<file path="src/rtl/rv_pl_pkg.sv">
// Shared definitions for the rv_pl core and its boot/run sequencer.
package rv_pl_pkg;

   typedef enum logic [2:0] {
      ST_IDLE    = 3'd0,
      ST_LOAD    = 3'd1,
      ST_RELEASE = 3'd2,
      ST_RUN     = 3'd3,
      ST_DONE    = 3'd4
   } boot_state_e;

   localparam logic [31:0] HALT_ADDR_DEFAULT = 32'hFFFF_FFF0;

endpackage

</file>
<file path="src/rtl/rv_boot_ctrl.sv">
// Boot and run sequencer for rv_pl: streams a program into IMEM, releases the
// core, and watches the memory stage for the halt store.
//
// state   | meaning
// IDLE    | after reset, core held in reset, waiting for start_load
// LOAD    | accepting program words and writing them to IMEM
// RELEASE | core reset held for RST_HOLD cycles while the last write settles
// RUN     | core running, cycle counter active, halt/abort/timeout watched
// DONE    | core held in reset, status frozen until start_load or start_run
module rv_boot_ctrl
   import rv_pl_pkg::*;
#(
   parameter int          IMEM_WORDS = 1024,
   parameter int          AW         = $clog2(IMEM_WORDS),
   parameter logic [31:0] HALT_ADDR  = HALT_ADDR_DEFAULT,
   parameter logic [31:0] TIMEOUT    = 32'd0,
   parameter int          RST_HOLD   = 4
) (
   input  logic          clk,
   input  logic          rst_n,
   input  logic          start_load,
   input  logic          start_run,
   input  logic          abort,
   input  logic          ld_valid,
   output logic          ld_ready,
   input  logic [31:0]   ld_data,
   input  logic          ld_last,
   output logic          imem_we,
   output logic [AW-1:0] imem_addr,
   output logic [31:0]   imem_wdata,
   output logic          core_rst_n,
   input  logic          M_MemWrite,
   input  logic [31:0]   M_ALUResult,
   input  logic [31:0]   M_WriteData,
   output logic          busy,
   output logic          done,
   output logic          timeout,
   output logic          aborted,
   output logic          load_trunc,
   output logic [31:0]   exit_code,
   output logic [31:0]   cycle_count,
   output logic [AW:0]   words_loaded
);

   localparam logic [AW:0] WORDS_MAX  = (AW+1)'(IMEM_WORDS);
   localparam logic [AW:0] WORDS_LAST = (AW+1)'(IMEM_WORDS - 1);
   localparam logic [AW:0] WORDS_ONE  = (AW+1)'(1);
   localparam logic [7:0]  HOLD_INIT  = 8'(RST_HOLD - 1);

   boot_state_e state_q, state_d;

   logic [7:0]    hold_q, hold_d;
   logic          imem_we_d;
   logic [AW-1:0] imem_addr_d;
   logic [31:0]   imem_wdata_d;
   logic [AW:0]   words_d;
   logic [31:0]   cycle_d;
   logic [31:0]   exit_d;
   logic          done_d, timeout_d, aborted_d, trunc_d;

   logic xfer, last_slot, halt_hit, timeout_hit;

   // ready depends only on state and count, never on ld_valid
   assign ld_ready    = (state_q == ST_LOAD) && (words_loaded < WORDS_MAX);
   assign xfer        = ld_valid && ld_ready;
   assign last_slot   = (words_loaded == WORDS_LAST);
   assign halt_hit    = M_MemWrite && (M_ALUResult == HALT_ADDR);
   assign timeout_hit = (TIMEOUT != 32'd0) && (cycle_count == TIMEOUT - 32'd1);

   always_ff @(posedge clk or negedge rst_n) begin
      if (!rst_n) begin
         state_q      <= ST_IDLE;
         hold_q       <= 8'd0;
         imem_we      <= 1'b0;
         imem_addr    <= '0;
         imem_wdata   <= 32'd0;
         words_loaded <= '0;
         cycle_count  <= 32'd0;
         exit_code    <= 32'd0;
         done         <= 1'b0;
         timeout      <= 1'b0;
         aborted      <= 1'b0;
         load_trunc   <= 1'b0;
         core_rst_n   <= 1'b0;
         busy         <= 1'b0;
      end else begin
         state_q      <= state_d;
         hold_q       <= hold_d;
         imem_we      <= imem_we_d;
         imem_addr    <= imem_addr_d;
         imem_wdata   <= imem_wdata_d;
         words_loaded <= words_d;
         cycle_count  <= cycle_d;
         exit_code    <= exit_d;
         done         <= done_d;
         timeout      <= timeout_d;
         aborted      <= aborted_d;
         load_trunc   <= trunc_d;
         core_rst_n   <= (state_d == ST_RUN);
         busy         <= (state_d == ST_LOAD) || (state_d == ST_RELEASE) ||
                         (state_d == ST_RUN);
      end
   end

   always_comb begin
      state_d = state_q;
      unique case (state_q)
         ST_IDLE: begin
            if (start_load) state_d = ST_LOAD;
         end
         ST_LOAD: begin
            if (xfer && (ld_last || last_slot)) state_d = ST_RELEASE;
         end
         ST_RELEASE: begin
            if (hold_q == 8'd0) state_d = ST_RUN;
         end
         ST_RUN: begin
            if (halt_hit || abort || timeout_hit) state_d = ST_DONE;
         end
         ST_DONE: begin
            if (start_load)     state_d = ST_LOAD;
            else if (start_run) state_d = ST_RELEASE;
         end
         default: state_d = ST_IDLE;
      endcase
   end

   always_comb begin
      hold_d       = hold_q;
      imem_we_d    = 1'b0;
      imem_addr_d  = imem_addr;
      imem_wdata_d = imem_wdata;
      words_d      = words_loaded;
      cycle_d      = cycle_count;
      exit_d       = exit_code;
      done_d       = done;
      timeout_d    = timeout;
      aborted_d    = aborted;
      trunc_d      = load_trunc;
      unique case (state_q)
         ST_IDLE, ST_DONE: begin
            if (start_load) begin
               words_d   = '0;
               done_d    = 1'b0;
               timeout_d = 1'b0;
               aborted_d = 1'b0;
               trunc_d   = 1'b0;
            end else if ((state_q == ST_DONE) && start_run) begin
               // rerun keeps the image, words_loaded and load_trunc
               hold_d    = HOLD_INIT;
               exit_d    = 32'd0;
               done_d    = 1'b0;
               timeout_d = 1'b0;
               aborted_d = 1'b0;
            end
         end
         ST_LOAD: begin
            if (xfer) begin
               imem_we_d    = 1'b1;
               imem_addr_d  = words_loaded[AW-1:0];
               imem_wdata_d = ld_data;
               words_d      = words_loaded + WORDS_ONE;
               hold_d       = HOLD_INIT;
               if (!ld_last && last_slot) trunc_d = 1'b1;
            end
         end
         ST_RELEASE: begin
            if (hold_q == 8'd0) cycle_d = 32'd0;
            else                hold_d  = hold_q - 8'd1;
         end
         ST_RUN: begin
            if (cycle_count != 32'hFFFF_FFFF) cycle_d = cycle_count + 32'd1;
            if (halt_hit) begin
               exit_d = M_WriteData;
               done_d = 1'b1;
            end else if (abort) begin
               aborted_d = 1'b1;
            end else if (timeout_hit) begin
               timeout_d = 1'b1;
            end
         end
         default: ;
      endcase
   end

endmodule

</file>
<file path="config.mk">
export PLATFORM = asap7
export DESIGN_NAME = rv_boot_ctrl
export DESIGN_NICKNAME = d
export VERILOG_FILES = /design/src/rtl/rv_pl_pkg.sv /design/src/rtl/rv_boot_ctrl.sv
export SDC_FILE = /design/constraint.sdc
export NUM_CORES = 1
export LEC_CHECK = 0
export ABC_AREA = 1
export BUFFER_PORTS_ARGS = -buffer_cell BUFx4_ASAP7_75t_R
export CORE_MARGIN = 1.5
export CORE_UTILIZATION = 60
export CORNER = TC
export CTS_BUF_LIST = BUFx2_ASAP7_75t_R
export CTS_CLUSTER_DIAMETER = 15
export DETAILED_ROUTE_END_ITERATION = 10
export HOLD_SLACK_MARGIN = 8.0
export PLACE_DENSITY = 0.94
export SLEW_MARGIN = 15
export SYNTH_ARGS = -nofsm -noshare
export SYNTH_HDL_FRONTEND = slang
export SYNTH_SLANG_ARGS = --single-unit
</file>
<file path="constraint.sdc">
# times in ps, capacitances in fF
create_clock -name clk -period 530 [get_ports clk]
set_input_delay 53 -clock clk [delete_from_list [all_inputs] [get_ports clk]]
set_output_delay 53 -clock clk [all_outputs]
set_load 2 [all_outputs]
</file>
* Word-level counts from Yosys, hierarchy flattened
Cells that the tools add are included.
** Storage, ports and cells
- Bits of input ports :: 104
- Register bits after elaboration :: 135
- Word-level logic and storage cells :: 103
** Cells by class
- Mux-type cells :: 35
- Add/sub/neg operators :: 3
- Equality and inequality tests :: 22
- Magnitude comparators :: 1
- Reductions and logical operators :: 28
** Operators by type and width (number)
- 32-bit two-way mux :: 5
- 32-bit one-hot mux with 2 select lines :: 2
- 32-bit by 1-bit adder with 32-bit output (second input constant) :: 1
- 32-bit equality test (second input constant) :: 1
- 8-bit two-way mux :: 4
- 32-bit != test (second input constant) :: 1
- 8-bit one-hot mux with 3 select lines :: 1
- 11-bit two-way mux :: 2
- 11-bit one-hot mux with 2 select lines :: 1
- 2-bit != test (second input constant) :: 10
- 3-bit two-way mux :: 6
- 3-bit one-hot mux with 5 select lines :: 1
- 3-bit by 2-bit equality test with 1-bit output (second input constant) :: 4
- 4-bit AND reduction :: 3
- 11-bit by 1-bit adder with 11-bit output (second input constant) :: 1
- 11-bit by 10-bit equality test with 1-bit output (second input constant) :: 1
- 11-bit < comparator (second input constant) :: 1
- 1-bit two-way mux :: 10
- 3-bit AND reduction :: 3
- 8-bit logical NOT :: 1
- 2-bit nonzero test :: 4
- 8-bit by 1-bit subtractor with 8-bit output (second input constant) :: 1
- 3-bit by 1-bit equality test with 1-bit output (second input constant) :: 2
- 1-bit logical AND :: 6
- 11 further kinds :: 17

* Depth between registers and ports, before layout
Gate-level depths: netlist (run 1).
- Depth in word-level cells :: 9
- Depth in mapped cells :: 11
- Mapped depth without buffers :: 10

* Least setup slack after synthesis (run 1)
OpenSTA, ideal clock, no wires.
- Path kind :: register to register
- Start point :: reg hold_q[0]
- End point :: reg cycle_count[26]
- Stages on the path, launching flop included :: 11
- Library setup time :: 28.3 ps
- Path buffers :: 1
- Setup slack :: 204.2 ps
- Arrival time :: 297.5 ps
- Cell sequence :: DFFASRHQNx1 > NAND2x2 > NOR2x2 > NAND2x2 > NOR2x2 > NAND2x2 > NOR2x2 > AOI21x1 > INVx4 > BUFx12f > OAI21x1
** Between the ends
- Word-level cells in the longest chain between the ends :: 3
** Ends and longest elaborated chain
- start, declared :: line rv_boot_ctrl.sv:52 : logic [7:0] hold_q, hold_d;
- start signal, assigned :: line rv_boot_ctrl.sv:88 : hold_q <= hold_d;
- 8-bit logical NOT :: line rv_boot_ctrl.sv:168 : if (hold_q == 8'd0) cycle_d = 32'd0;
- 2-bit != test (no line)
- 3-bit AND reduction (no line)
- end signal, assigned :: line rv_boot_ctrl.sv:93 : cycle_count <= cycle_d;
- end, declared :: line rv_boot_ctrl.sv:41 : output logic [31:0] cycle_count,
No other way between the ends.
A chain may end at the register's enable or synchronous reset.

* Final worst setup path (run 1)
- Start point :: reg state_q[0]
- End point :: reg cycle_count[4]
** Between the ends
- Word-level cells in the longest chain between the ends :: 3
- Elaborated cells between the ends (all ways) :: 7
- Those cells by class :: eq/ne (4); mux (1); reduce/logical (2)
** Ends and longest elaborated chain
- start, declared :: line rv_boot_ctrl.sv:50 : boot_state_e state_q, state_d;
- start signal, assigned :: line rv_boot_ctrl.sv:87 : state_q <= state_d;
- 3-bit by 2-bit equality test with 1-bit output :: line rv_boot_ctrl.sv:140 : unique case (state_q)
- 2-bit != test (no line) or 2-bit nonzero test (tied branches)
- 3-bit AND reduction (no line)
Several ways; a longest one is shown, not always the timed one.

==> results of run 1 <==
final cells by class:
cell class	instances	area (um^2)
tap	102	2.97
clock buffer	18	1.31
tie	135	5.90
timing repair buffer	331	31.0
multi-input combinational	559	56.8
fill	741	34.9
sequential	134	50.8
inverter	163	7.26
clock inverter	14	1.68
power breakdown:
part	total (mW)	switching (mW)	internal [mW]	leakage (nW)
sequential	0.428	0.0736	0.354	20.4
clock	0.177	0.129	0.0478	2.70
combinational	0.712	0.406	0.306	100
metrics by stage:
stage | cells | utilization | hold WS [ps] | area [um^2]
2_1_floorplan | 1028 | - | 31.8 | 124
3_3_place_gp | 1327 | 0.767 | 54.3 | 148
3_5_place_dp | 1327 | 0.767 | 55.8 | 148
4_1_cts | 1428 | 0.808 | 8.06 | 156
5_1_grt | 1456 | 0.819 | 8.15 | 158
6_report | 1456 | 0.819 | 14.7 | 158
state kept, by name (all words and copies together), names as in the netlist:
register and flops:
aborted 1, busy 1, core_rst_n 1, cycle_count 32, done 1, exit_code 32, hold_q 8, imem_addr 10
imem_wdata 32, imem_we 1, load_trunc 1, state_q 3, words_loaded 11
cells by family (layout without fill, tap and decap cells):
| group | after synthesis | in the layout | share of synthesized area |
|---|---|---|---|
| and+or+nand+nor | 373 | 373 | 0.318 |
| AOI/OAI and AO/OA | 170 | 170 | 0.142 |
| buffers and inverters | 200 | 526 | 0.0868 |
| DFF | 134 | 134 | 0.431 |
| adders and majority gates | 1 | 1 | 0.00111 |
| other | 2 | 135 | 0.000742 |
| xor gates and xnor gates | 15 | 15 | 0.0204 |
layer usage:
layer,part of all wire,global-route usage,routed length (um),vias to the layer above
M3,0.52,0.278,1690,946
M6,0,0,0,0
M1,-,-,-,3549
M4,0.15,0.0502,483,156
M7,0,0,0,-
M2,0.28,0.263,896,5093
M5,0.049,0.0444,158,0
path summary, 6_finish.rpt:
| check | startpoint | to | slack, ps | cells after the start |
|---|---|---|---|---|
| max | state_q[0] | cycle_count[4] | 169 | 6 |
| min | start_run | state_q[2] | 15 | 4 |
| max reg2reg | state_q[0] | cycle_count[4] | 169 | 6 |
| min reg2reg | hold_q[7] | hold_q[7] | 53 | 1 |
| max in group asynchronous | rst_n | imem_wdata[6] | 392 | 4 |
| min in group asynchronous | rst_n | exit_code[18] | 15 | 3 |
what timing repair did:
item,in CTS,in global routing
hold buffers,69,28
hold endpoints to repair,55,32
setup buffers,0,0
worst max-delay path, delay by kind of cell (launching register included):
| kind | cells | cell delay [ps] |
|---|---|---|
| compound gates | 2 | 96 |
| buf+inv | 3 | 135 |
| flops | 1 | 80 |
| simple gates | 1 | 33 |
layout by cell type (no fill, tap or decap), types with 9 or more instances in the layout:
cell type / count
BUFx4: 227
INVx1: 156
DFFASRHQNx1: 134
TIEHIx1: 134
BUFx2: 115
AO21x1: 109
NOR2x1: 106
NAND2x1: 99
AND2x2: 53
NAND3x1: 49
OAI21x1: 36
AND3x1: 26
AOI21x1: 16
XOR2x2: 15
AND4x1: 12
INVx2: 9
OR3x1: 9
NOR3x1: 9
==> reports/results.ini, run 1 <==
[status]
outcome=finished, final reports clean

[floorplanning]
die_area_um2=290
die_h_um=17.0
fp.dieW_um=17.0
core_um2=193
io_pins=229
initial_core_util=0.612
placementRows=51

[placed_design]
io_buffer_count=227
place.gp.congestion=0.551
post-place-ws_ps=169
hpwl_mm=2.06

[route]
vias=9744
ant_nets=0
route.detailed.drc=0
post_drt_wl_per_cell_um=2.22
wl_mm=3.23
vias_per_cell=6.69
dr.pass1.iters=4
drtIter0Drc=273

[synthesis]
synth_top_cell_by_area=DFFASRHQNx1
yosys-top-cells-area=DFFASRHQNx1 (43%), AO21x1 (8.2%), NOR2x1 (7.9%), NAND2x1 (7.3%), NAND3x1 (6.7%)
ys_seq_area_frac=0.431
syn_avg_cell_area_um2=0.132
ys_ff_latch=134
ys.flop_type=DFFASRHQNx1
syn_area_um2=118
synth.most_common_cell=INVx1
synth_top_area_frac=0.431
async_flop_share=1.00
netlist_instances=895
yosys_warnings=1
synth_cell_types=33
synth_commonest_cells=INVx1 (156), DFFASRHQNx1 (134), AO21x1 (110)

[worst_setup_path]
crit_path_max_incr_delay_ps=80
cp-end-kind=flip-flop
worstSetupPathType=flip-flop to flip-flop
cp-start-kind=flip-flop
crit_chain=INVx1, AND3x1, BUFx3, AOI21x1, BUFx3, AO21x1
crit_slowest_cell=DFFASRHQNx1
cpMostUsedCell=BUFx3
cp.required_ps=613
worstPathMaxFanout=54
worstPathArrival_ps=444

[cells_and_area]
area_delta_synth_final_pct=33.7
nets=1445
drive_above_1_share=0.334
insertedDiodeCount=0

[timing]
worstMarginPinSlew_ps=258
maxSlewViolCount=0
hold_viol=0
maxSlewHeadroom=0.194
fin_tns_setup_ps=0
fmax_mhz=2770
grt_setup_unrepaired=false
setup_ws_ps=169
skew_ps=9.53
min_period_over_period=0.682
finalSetupViolCount=0
period_needed_ps=361

[min_path]
hold_path_class=input port to flip-flop

[clock_network]
cts_tree=done
htreeDepth=4
clockBufferDepth=2
clock_sinks=134
cts-root-buf=BUFx2
clkTransAtPathRegs_ps=38
cts_made_buffers=17
clk_latency_ps=90
cts_resized=0

[global_routing]
grt_pass1_wl_mm=4.75
overflow=0
grt_pass1_vias=9027
grt_usage=0.130
grt_max_degree=85

[power]
power.density_nw_per_um2=8350
peakVddDrop_mv=3.98
leakage_nw=123
finalPower_mw=1.32

[run]
maxCapViolCount=0

Power figures use the tool's default switching activity.
==> run 2: changes to the inputs <==
--- a/config.mk
+++ b/config.mk
@@ -8,13 +8,13 @@
 export ABC_AREA = 1
 export BUFFER_PORTS_ARGS = -buffer_cell BUFx4_ASAP7_75t_R
 export CORE_MARGIN = 1.5
-export CORE_UTILIZATION = 60
+export CORE_UTILIZATION = 56
 export CORNER = TC
 export CTS_BUF_LIST = BUFx2_ASAP7_75t_R
 export CTS_CLUSTER_DIAMETER = 15
 export DETAILED_ROUTE_END_ITERATION = 10
 export HOLD_SLACK_MARGIN = 8.0
-export PLACE_DENSITY = 0.94
+export PLACE_DENSITY = 0.89
 export SLEW_MARGIN = 15
 export SYNTH_ARGS = -nofsm -noshare
 export SYNTH_HDL_FRONTEND = slang
==> constraint.sdc (replaced) <==
# times in ps, capacitances in fF
create_clock -name clk -period 350 [get_ports clk]
set_input_delay 35 -clock clk [delete_from_list [all_inputs] [get_ports clk]]
set_output_delay 35 -clock clk [all_outputs]
set_load 2 [all_outputs]
==> run 2 against run 1 <==
Against the previous run: global-route usage decreased by 0.47 points; combinational power increased by 69%; setup slack got worse by 150 ps; design area increased by 4.9%; hold slack got worse by 5.0 ps; critical endpoint is now hold_q[2].
==> reports/results.ini, run 2 (synthesis gave the netlist of run 1 again) <==
[status]
outcome=finished, final reports clean

[route]
drtIter0Drc=296
wl_mm=3.42
dr.pass1.iters=4
vias_per_cell=6.65
vias=10300
route.detailed.drc=0
ant_nets=0
post_drt_wl_per_cell_um=2.22

[power]
peakVddDrop_mv=6.12
power.density_nw_per_um2=12900
leakage_nw=132

[floorplanning]
fp.dieW_um=17.5
placementRows=53
die_area_um2=307
die_h_um=17.5
io_pins=229
core_um2=207
initial_core_util=0.569

[clock_network]
clkTransAtPathRegs_ps=48
cts_made_buffers=17
clk_latency_ps=91
cts_tree=done
htreeDepth=4
cts-root-buf=BUFx2
clockBufferDepth=2
clock_sinks=134

[global_routing]
overflow=0
grt_pass1_wl_mm=4.92
grt_pass1_vias=9474
grt_usage=0.125
grt_max_degree=66

[worst_setup_path]
worstSetupPathType=flip-flop to flip-flop
cpMostUsedCell=NAND2x2
critPathTopFamily=simple AND/OR/NAND/NOR gates
cp-end-kind=flip-flop
crit_cells=11
worstPathMaxFanout=6
crit_path_max_incr_delay_ps=82
cp.required_ps=419
path_buf_inv=2
worstPathArrival_ps=403
reg2regPathDepth=11
crit_slowest_cell=DFFASRHQNx1
cp-start-kind=flip-flop
crit_chain=NAND2x2, NOR2x2, NAND2x2, NOR2x2, NAND2x2, NOR2x2, INVx1, NAND2x2, BUFx3, NOR2x1, AO21x1

[cells_and_area]
fillers=797
area_delta_synth_final_pct=40.3
reg_top3=cycle_count x32, exit_code x32, imem_wdata x32
final_common_cell=BUFx4
final_cell_mix=BUFx4 (227), BUFx2 (184), INVx1 (156)
drive_above_1_share=0.374
final_core_util=0.799
nets=1528
insertedDiodeCount=0

[timing]
period_needed_ps=334
grt_setup_unrepaired=false
hold_ws_ps=9.73
maxSlewViolCount=0
finalSetupViolCount=0
min_period_over_period=0.955
skew_ps=11.3
fmax_mhz=2990
hold_viol=0
maxSlewHeadroom=0.381
fin_tns_setup_ps=0
worstMarginPinSlew_ps=198

[placed_design]
hpwl_mm=2.03
io_buffer_count=227
place.gp.congestion=0.548

[run]
maxCapViolCount=0

[min_path]
hold_path_class=input port to asynchronous set/reset pin

run 2: report_power, final:
group / leakage [nW] / switching [mW] / internal (mW)
clock: 3.31 / 0.216 / 0.0799
sequential: 20.4 / 0.105 / 0.536
combinational: 108 / 0.655 / 0.549
run 2: final cells by class:
class | count | area [um^2] | share of cell area
clock buffers | 17 | 1.24 | 0.00749
flip-flops and latches | 134 | 50.8 | 0.307
tie cells | 135 | 5.90 | 0.0357
multi-input cells | 559 | 56.9 | 0.344
repair buffers | 414 | 37.5 | 0.227
inverters | 163 | 7.26 | 0.0439
clock inverters | 15 | 2.76 | 0.0167
well taps | 106 | 3.09 | 0.0187
run 2: metal layers:
| metal | GRT usage | wire length, um | up-vias |
|---|---|---|---|
| M1 | - | - | 3715 |
| M4 | 0.0366 | 476 | 167 |
| M2 | 0.266 | 995 | 5370 |
| M3 | 0.270 | 1780 | 1012 |
| M6 | 0 | 0 | 0 |
| M7 | 0 | 0 | - |
| M5 | 0.0394 | 165 | 0 |
run 2: repair_timing:
action | CTS | global route
setup buffers | 0 | 2
resized for setup | 0 | 2
hold buffers | 151 | 16
endpoints found under the hold margin | 118 | 16
setup endpoints to repair | 0 | 4
run 2: metrics by stage:
step | area [um^2] | setup slack (ps) | instances | power (mW)
finish | 165 | 15.6 | 1543 | 2.14
global route | 165 | 5.78 | 1543 | 2.20
CTS | 164 | 12.0 | 1525 | 2.08
detailed placement | 149 | 21.9 | 1342 | 1.71
global placement | 149 | 31.3 | 1342 | 1.69
floorplan | 124 | 24.2 | 1028 | 1.38
run 2: path summary, 6_finish.rpt:
check                           slack (ps)              to             from
max in group asynchronous              245  imem_wdata[27]            rst_n
worst max-delay path                    16       hold_q[2]        hold_q[0]
worst max register to register          16       hold_q[2]        hold_q[0]
worst min register to register          55       hold_q[7]        hold_q[7]
min in group clk                        11   exit_code[15]  M_WriteData[15]
worst min-delay path                    10    exit_code[3]            rst_n
run 2: worst min-delay path, delay by kind of cell:
family | cells | cell delay (ps)
buffers and inverters | 5 | 103
==> run 3: changes to the inputs <==
--- a/config.mk
+++ b/config.mk
@@ -8,13 +8,13 @@
 export ABC_AREA = 1
 export BUFFER_PORTS_ARGS = -buffer_cell BUFx4_ASAP7_75t_R
 export CORE_MARGIN = 1.5
-export CORE_UTILIZATION = 56
+export CORE_UTILIZATION = 45
 export CORNER = TC
 export CTS_BUF_LIST = BUFx2_ASAP7_75t_R
 export CTS_CLUSTER_DIAMETER = 15
 export DETAILED_ROUTE_END_ITERATION = 10
 export HOLD_SLACK_MARGIN = 8.0
-export PLACE_DENSITY = 0.89
+export PLACE_DENSITY = 0.75
 export SLEW_MARGIN = 15
 export SYNTH_ARGS = -nofsm -noshare
 export SYNTH_HDL_FRONTEND = slang
==> constraint.sdc (replaced) <==
# times in ps, capacitances in fF
create_clock -name clk -period 350 [get_ports clk]
set_input_delay 35 -clock clk [delete_from_list [all_inputs] [get_ports clk]]
set_output_delay 35 -clock clk [all_outputs]
set_load 0.5 [all_outputs]
==> run 3 against run 2 <==
Against the previous run: sequential cell count is the same; clock power is 2% higher; setup slack gained 2.5 ps; non-clock buffer count grew 21; combinational power shrank 9%; critical path type unchanged; largest cell class unchanged.
==> reports/results.ini, run 3 (synthesis gave the netlist of run 1 again) <==
[status]
outcome=finished, final reports clean

[route]
ant_nets=0
drtIter0Drc=200
vias=9586
wl_mm=2.93
vias_per_cell=6.08
route.detailed.drc=0
post_drt_wl_per_cell_um=1.86
wl_m4_um=340
dr.pass1.iters=4
m2_length_mm=1.01
m3WireLength_mm=1.43

[power]
peakVddDrop_mv=8.59
power.density_nw_per_um2=12000
leakage_nw=133

[timing]
period_needed_ps=332
finalSetupViolCount=0
hold_viol=0
fin_tns_setup_ps=0
skew_ps=9.24
grt_setup_unrepaired=false
maxSlewViolCount=0
worstMarginPinSlew_ps=178
maxSlewHeadroom=0.445
fmax_mhz=3010
min_period_over_period=0.948

[global_routing]
overflow=0
grt_pass1_wl_mm=4.51
grt_usage=0.0929
grt_max_degree=67
grt_pass1_vias=9101

[placed_design]
dp.cells=1354
placed_area_um2=149
place.gp.congestion=0.543
io_buffer_count=227
hpwl_mm=2.04

[floorplanning]
die_h_um=19.2
io_pins=229
fp.dieW_um=19.2
initial_core_util=0.459
die_area_um2=368
core_um2=257
placementRows=59

[cells_and_area]
final_common_cell=BUFx4
insertedDiodeCount=0
final_area_um2=168
drive_above_1_share=0.383
final_core_util=0.655
area_delta_synth_final_pct=42.8
finalNonFillerCells=1576
reg_top3=cycle_count x32, exit_code x32, imem_wdata x32
nets=1549
multi_input_area_um2=56.9
seqCellArea_um2=50.8
final_cell_mix=BUFx4 (227), BUFx2 (207), INVx1 (156)
fillers=1259

[worst_setup_path]
worstPathArrival_ps=399
worstSetupPathType=flip-flop to flip-flop
cp-end-kind=flip-flop
cp.required_ps=417
cp-start-kind=flip-flop
worstPathMaxFanout=15

[min_path]
hold_path_class=input port to asynchronous set/reset pin

[clock_network]
clk_latency_ps=88
cts_made_buffers=17
clockBufferDepth=2
cts-root-buf=BUFx2
clkTransAtPathRegs_ps=47
cts_tree=done
htreeDepth=4
clock_sinks=134

[run]
maxCapViolCount=0

run 3: changes by cell type in the layout (fill, tap and decap cells not counted), moves of 2 or more:
cell          delta
INVx6            -4
CKINVDCx5p33     +4
BUFx2           +23
BUFx3            -2
CKINVDCx6p67     -2
CKINVDCx8        +2
BUFx6f           -2
run 3: metrics by stage:
stage	hold slack [ps]	worst slack (ps)	total power, mW
after global routing	7.25	5.15	2.11
after detailed placement	54.9	15.1	1.63
after CTS	8.05	8.18	2.02
after global placement	56.1	21.7	1.61
after floorplan	13.8	24.2	1.31
final	13.5	18.1	2.03
run 3: layer usage:
metal	track usage	share of wire	up-vias
M7	0	0	-
M6	0	0	0
M5	0.0303	0.047	0
M4	0.0267	0.12	131
M3	0.187	0.49	641
M2	0.212	0.35	5057
M1	-	-	3757
run 3: critical path, stage by stage, from the launching register on:
cell and delay, ps:
DFFASRHQNx1 82, NAND2x2 28, NOR2x2 20, NAND2x2 20, NOR2x2 19, NAND2x2 22
NOR2x2 19, AOI21x1 30, BUFx4f 39, NAND2x1 15, NAND2x1 14
run 3: timing repair:
action / in CTS / in global routing
hold buffers: 174 / 16
resized for setup: 0 / 3
setup buffers: 0 / 0
setup endpoints to repair: 0 / 4
endpoints found under the hold margin: 116 / 16
run 3: worst paths after layout:
check,from,slack (ps),cells past startpoint,to
hold reg to reg,hold_q[7],53,1,hold_q[7]
max in group asynchronous,rst_n,255,5,cycle_count[30]
setup reg to reg,hold_q[0],18,10,cycle_count[30]
hold / removal,rst_n,14,5,exit_code[12]
setup / recovery,hold_q[0],18,10,cycle_count[30]
min in group clk,ld_data[5],15,5,imem_wdata[5]
run 3: layout make-up:
cell class,instances,area share
Clock inverter,15,0.0225
Clock buffer,17,0.00736
Multi-Input combinational cell,559,0.338
Timing Repair Buffer,435,0.232
Inverter,163,0.0431
Tie cell,135,0.0351
Tap cell,118,0.0204
Sequential cell,134,0.302
run 3: where the power goes:
| group | switching, mW | internal, mW | leakage (nW) |
|---|---|---|---|
| logic | 0.554 | 0.540 | 110 |
| registers | 0.0972 | 0.536 | 20.4 |
| clock network | 0.218 | 0.0835 | 3.52 |
| total | 0.869 | 1.16 | 133 |
